[config.mk]
export PLATFORM = asap7
export DESIGN_NAME = seq_divider_16bit
export DESIGN_NICKNAME = d
export VERILOG_FILES = /design/src/rtl/seq_divider_pkg.sv /design/src/rtl/div_trial_sub.sv /design/src/rtl/seq_divider_16bit.sv
export SDC_FILE = /design/constraint.sdc
export NUM_CORES = 1
export LEC_CHECK = 0
export ABC_AREA = 0
export BUFFER_PORTS_ARGS = -buffer_cell BUFx4_ASAP7_75t_R
export CAP_MARGIN = 20
export CORE_MARGIN = 0.75
export CORE_UTILIZATION = 60
export CORNER = BC
export CTS_BUF_LIST = BUFx8_ASAP7_75t_R
export DETAILED_ROUTE_END_ITERATION = 16
export GPL_TIMING_DRIVEN = 1
export PLACE_DENSITY = 0.95
export SYNTH_ARGS = -nofsm -noshare
export SYNTH_HDL_FRONTEND = slang
export SYNTH_SLANG_ARGS = --single-unit
[constraint.sdc]
# times in ps, capacitances in fF
create_clock -name clk -period 1690 [get_ports clk]
set_input_delay 338 -clock clk [delete_from_list [all_inputs] [get_ports clk]]
set_output_delay 338 -clock clk [all_outputs]
set_load 3 [all_outputs]
[src/rtl/seq_divider_pkg.sv]
// Shared constants and types for the sequential restoring divider.
package seq_divider_pkg;

  localparam int unsigned DIV_WIDTH = 16;

  // Counter width for a given iteration count; never narrower than one bit.
  function automatic int unsigned cnt_width(input int unsigned w);
    return (w > 1) ? $clog2(w) : 1;
  endfunction

  localparam int unsigned CNT_W = cnt_width(DIV_WIDTH);

  typedef enum logic [1:0] {
    ST_IDLE = 2'd0,
    ST_CALC = 2'd1,
    ST_DONE = 2'd2
  } div_state_e;

endpackage

[src/rtl/div_trial_sub.sv]
// Trial subtract for one restoring-division step: x - y in WIDTH+1 bits,
// built as x + ~y + 1 with a ripple carry chain. y is zero-extended, so the
// result sign bit is reported as borrow and only the low WIDTH bits are kept.
module div_trial_sub #(
  parameter int unsigned WIDTH = 16
) (
  input  logic [WIDTH:0]   x,
  input  logic [WIDTH-1:0] y,
  output logic [WIDTH-1:0] diff,
  output logic             borrow
);

  // Invert-plus-carry-in ripple; the top stage adds ~0 = 1 for the extension bit.
  always_comb begin
    logic [WIDTH:0] c;
    c      = '0;
    diff   = '0;
    borrow = 1'b0;
    c[0]   = 1'b1;
    for (int i = 0; i < WIDTH; i++) begin
      diff[i] = x[i] ^ ~y[i] ^ c[i];
      c[i+1]  = (x[i] & ~y[i]) | (x[i] & c[i]) | (~y[i] & c[i]);
    end
    borrow = ~(x[WIDTH] ^ c[WIDTH]);
  end

endmodule

[src/rtl/seq_divider_16bit.sv]
// Iterative restoring unsigned divider, one quotient bit per enabled clock.
// Optional macro SEQ_DIVIDER_DIV0_ERR_EN adds an err output and a fast
// divide-by-zero exit; without it a zero divisor runs the full iteration count.
module seq_divider_16bit
  import seq_divider_pkg::*;
#(
  parameter int unsigned WIDTH = DIV_WIDTH
) (
  input  logic             clk,
  input  logic             rst,
  input  logic             en,
  input  logic             start,
  input  logic [WIDTH-1:0] a,
  input  logic [WIDTH-1:0] b,
  output logic             busy,
  output logic             done,
`ifdef SEQ_DIVIDER_DIV0_ERR_EN
  output logic             err,
`endif
  output logic [WIDTH-1:0] quot,
  output logic [WIDTH-1:0] rem
);

  localparam int unsigned CW = cnt_width(WIDTH);
  localparam logic [CW-1:0] CntLast = CW'(WIDTH - 1);

  div_state_e       state_q;
  logic [WIDTH-1:0] prem_q;  // partial remainder
  logic [WIDTH-1:0] dvd_q;   // dividend bits shift out the top, quotient bits in the bottom
  logic [WIDTH-1:0] dvs_q;
  logic [CW-1:0]    cnt_q;

  logic [WIDTH:0]   shifted;
  logic [WIDTH-1:0] trial_diff;
  logic             trial_borrow;
  logic [WIDTH-1:0] prem_next;
  logic [WIDTH-1:0] dvd_next;

  assign shifted = {prem_q, dvd_q[WIDTH-1]};

  div_trial_sub #(
    .WIDTH(WIDTH)
  ) u_trial (
    .x     (shifted),
    .y     (dvs_q),
    .diff  (trial_diff),
    .borrow(trial_borrow)
  );

  // Restore on borrow: keep the shifted remainder and shift in a zero quotient bit.
  assign prem_next = trial_borrow ? shifted[WIDTH-1:0] : trial_diff;
  assign dvd_next  = {dvd_q[WIDTH-2:0], ~trial_borrow};

  // Control FSM, working registers and registered results.
  always_ff @(posedge clk or negedge rst) begin
    if (!rst) begin
      state_q <= ST_IDLE;
      prem_q  <= '0;
      dvd_q   <= '0;
      dvs_q   <= '0;
      cnt_q   <= '0;
      busy    <= 1'b0;
      done    <= 1'b0;
      quot    <= '0;
      rem     <= '0;
`ifdef SEQ_DIVIDER_DIV0_ERR_EN
      err     <= 1'b0;
`endif
    end else if (!en) begin
      // Stall: everything holds, but a done pulse never stretches.
      done <= 1'b0;
`ifdef SEQ_DIVIDER_DIV0_ERR_EN
      err  <= 1'b0;
`endif
    end else begin
      done <= 1'b0;
`ifdef SEQ_DIVIDER_DIV0_ERR_EN
      err  <= 1'b0;
`endif
      unique case (state_q)
        ST_IDLE, ST_DONE: begin
          if (start) begin
            dvd_q   <= a;
            dvs_q   <= b;
            prem_q  <= '0;
            cnt_q   <= CntLast;
            busy    <= 1'b1;
            state_q <= ST_CALC;
          end else begin
            state_q <= ST_IDLE;
          end
        end
        ST_CALC: begin
`ifdef SEQ_DIVIDER_DIV0_ERR_EN
          // Zero divisor leaves on the first CALC edge, before any shift of dvd_q.
          if (dvs_q == '0) begin
            quot    <= '1;
            rem     <= dvd_q;
            err     <= 1'b1;
            done    <= 1'b1;
            busy    <= 1'b0;
            state_q <= ST_DONE;
          end else
`endif
          begin
            prem_q <= prem_next;
            dvd_q  <= dvd_next;
            cnt_q  <= cnt_q - 1'b1;
            if (cnt_q == '0) begin
              quot    <= dvd_next;
              rem     <= prem_next;
              done    <= 1'b1;
              busy    <= 1'b0;
              state_q <= ST_DONE;
            end
          end
        end
        default: begin
          busy    <= 1'b0;
          state_q <= ST_IDLE;
        end
      endcase
    end
  end

endmodule

==> flow_summary_export.csv <==
group,metric,value,unit
floorplanning,die_h,12.0,microns
drt,drtIter0Drc,244,
layout,syn_to_final_growth,19.8,%
timing,fin_crit_sh,39.2,%
drt,viasPerCell,6.74,
logic_synthesis,synth-seq-cells,88,
drt,routed-wl-m3,614,microns
worst_setup_path,crit_start,"dvd_q[15]",
clock_network,clkSinkCount,88,
logic_synthesis,avgSynthCellArea,0.145,sq um
global_routing,grt.total_usage,10.5,%
worst_setup_path,cp_max_fo,45,
timing,skew,3.27,ps
drt,route.vias.total,4566,
timing,hold_viol,0,
power_and_ir_drop,ir_worst_vdd,0.00186,V
layout,seqCellArea,33.4,sq um
clock_network,clk_root_buffer_cell,"BUFx8",
worst_setup_path,crit_type,"register to register",
clock_network,cts_tree,"done",
global_routing,grt_pass1_vias,4271,
timing,tns,0,ps
layout,drive_above_1_share,27.0,%
floorplanning,die-area,144,sq um
clock_network,cts.reportedPaths.clkPinSlew,14,ps
logic_synthesis,ys_seq_area_share,50.4,%
global_routing,overflow,0,
logic_synthesis,synth_cells,456,
drt,dr_wl_m4,130,microns
worst_setup_path,worst_ep_arrival_time,700,ps
worst_setup_path,critPathTopFamily,"adder cells",
worst_setup_path,crit_path_frequent_cell,"FAx1",
power_and_ir_drop,p_leak,38.4,nW
timing,rsz0062_at_grt,"false",
power_and_ir_drop,netSwitchingFraction,40.6,%
power_and_ir_drop,power,0.000488,W
drt,post-route-drc-count,0,
timing,relSlewSlack,29.6,%
worst_setup_path,critPathRequiredTime,1727,ps
drt,wl,1190,microns
timing,period_needed,662,ps
floorplanning,rows,38,
clock_network,clockBufferDepth,2,
floorplanning,die_x,12.0,microns
logic_synthesis,synth_compound_area_share,18.7,%
drt,wl_m2,400,microns
drt,wire_per_inst,1.75,microns
timing,worst_slew_pin_slew,225,ps
layout,multi_input_area,26.7,sq um
worst_setup_path,rr_startpoint,"dvd_q[15]",
layout,diodes,0,
power_and_ir_drop,seq_power_share,33.9,%
clock_network,hold_buffers,0,
logic_synthesis,syn_area,66.2,sq um
logic_synthesis,synth_xor_area_share,0.727,%
min_path,min_from,"busy",
timing,fmax,1510,MHz
power_and_ir_drop,clockPowerShare,12.2,%
layout,nets,646,
run_status,status,"finished clean",
clock_network,cts_buffers,9,
logic_synthesis,synthAdderAreaFrac,4.52,%
worst_setup_path,slowest_stage,"XNOR2x2",
floorplanning,initial_core_util,61.6,%
worst_setup_path,cp_num_buf_inv,13,
power_and_ir_drop,internal-power,0.000290,W
floorplanning,core,107,sq um
layout,fillers,491,
min_path,hp-class,"register to register",
drt,first_pass_iters,4,
logic_synthesis,synth_comb_area_leader,"compound AO/OA/AOI/OAI gates",
power_and_ir_drop,p_sw,0.000198,W
drt,ant_nets,0,
run,max-cap-violations,0,
timing,finalSetupViolations,0,
worst_setup_path,worst_setup_path_end_kind,"register",
worst_setup_path,crit_path_max_incr_delay,66,ps
logic_synthesis,synth_cell_types,26,
clock_network,cts_setup_buffers,0,
clock_network,htreeDepth,3,
logic_synthesis,synth_warnings,1,
placed_design,place_hpwl,813,microns
placed_design,io_buffers,69,
clock_network,cts.repair.resized,0,
worst_setup_path,cp-start-kind,"register",
power_and_ir_drop,p_comb_share,54.0,%
global_routing,grt_max_degree,89,
clock_network,clk_latency,42,ps
global_routing,grt_pass1_wl,2010,microns
logic_synthesis,yosys.area_share.simple,16.4,%
power_and_ir_drop,p_per_area,6160,nW/um^2
placed_design,place_congestion,0.558,
floorplanning,pin_count,70,
timing,finalMaxSlewViolations,0,
[cells in the final DEF (no fill, tap or decap)]
cell type    instances
AND2x2               6
AND3x1               5
AND4x1               2
AO21x1              19
AO31x2               1
AO32x1              15
AOI21x1             21
BUFx3                1
BUFx4               69
BUFx8               11
DFFASRHQNx1         88
FAx1                14
INVx1               84
INVx2                3
INVx3                2
INVx5                1
MAJx2                1
NAND2x1             50
NOR2x1              17
OA211x2             30
OA21x2              20
OAI21x1              5
OAI22x1              1
OR2x2               14
OR3x1               30
TIEHIx1             88
XNOR2x2              3
[power groups by stage]
stage | Clock, W | Sequential, W | Combinational, W
after floorplan | 0 | 0.000162 | 0.000221
after global placement | 0 | 0.000166 | 0.000255
after detailed placement | 0 | 0.000167 | 0.000260
after CTS | 0.0000594 | 0.000165 | 0.000262
after global routing | 0.0000617 | 0.000168 | 0.000274
final | 0.0000594 | 0.000165 | 0.000264
[metal layers]
metal  vias up  global-route usage, %  part of all wire [%]
M1        1635                      -                     -
M3         367                   21.1                    52
M2        2507                   24.4                    34
M5           0                   3.69                   3.5
M6           0                      0                     0
M4          57                   2.42                    11
M7           -                      0                     0
[sequential cells by signal (all words and copies together), names as in the netlist]
signal and flops:
dvd_q 16, prem_q 16, busy 1, dvs_q 16, rem 16, done 1, quot 16, state_q 2
cnt_q 4
[cell usage after synthesis]
cell type / instances / share of area (%)
NOR2x1: 17 / 2.2
FAx1: 14 / 4.3
OR3x1: 30 / 4.0
OA21x2: 20 / 3.1
AO32x1: 15 / 2.6
BUFx6f: 2 / 0.44
AND4x1: 2 / 0.31
TIEHIx1: 1 / 0.066
BUFx3: 6 / 0.79
BUFx4f: 1 / 0.18
AOI21x1: 21 / 3.7
MAJx2: 1 / 0.20
OR2x2: 14 / 1.9
DFFASRHQNx1: 88 / 50
AO31x2: 1 / 0.35
AND2x2: 6 / 0.79
OA211x2: 30 / 5.3
AND3x1: 5 / 0.66
INVx1: 84 / 5.6
BUFx2: 19 / 2.1
INVx2: 1 / 0.088
XNOR2x2: 3 / 0.73
AO21x1: 19 / 2.5
OAI21x1: 5 / 0.88
OAI22x1: 1 / 0.22
NAND2x1: 50 / 6.6
[through the flow]
stage          instances  utilization [%]  setup WS, ps  area [sq um]  hold slack [ps]
6_report             677             73.8          1028          79.3             43.3
5_1_grt              677             73.8          1001          79.3             43.9
4_1_cts              677             73.8          1031          79.3             43.4
3_5_place_dp         661             71.6          1036          77.0             42.9
3_3_place_gp         661             71.6          1050          77.0             41.9
2_1_floorplan        543                -          1101          70.0             40.1
[worst paths after layout]
check	endpoint	slack (ps)	depth (start not counted)
worst max register to register	prem_q[0]	1028	32
max in group asynchronous	rem[7]	1319	1
worst min register to register	busy	43	1
min in group asynchronous	busy	310	1
worst min-delay path	busy	43	1
worst max-delay path	prem_q[0]	1028	32
[logic make-up after synthesis]
| family | count (synthesis) |
|---|---|
| AOI/OAI and AO/OA | 112 |
| adders and majority gates | 15 |
| other | 1 |
| xor gates and xnor gates | 3 |
| buffers and inverters | 113 |
| and+or+nand+nor | 124 |
| DFF | 88 |
[final cells by class]
class | count | share of cell area (%)
clock buffer | 11 | 2.43
clock inverter | 5 | 0.460
inverter | 85 | 4.71
multi-input combinational | 254 | 33.7
sequential | 88 | 42.1
tap | 76 | 2.80
tie | 88 | 4.85
timing repair buffer | 70 | 8.99
No activity file was read; power rests on OpenSTA's default activity.
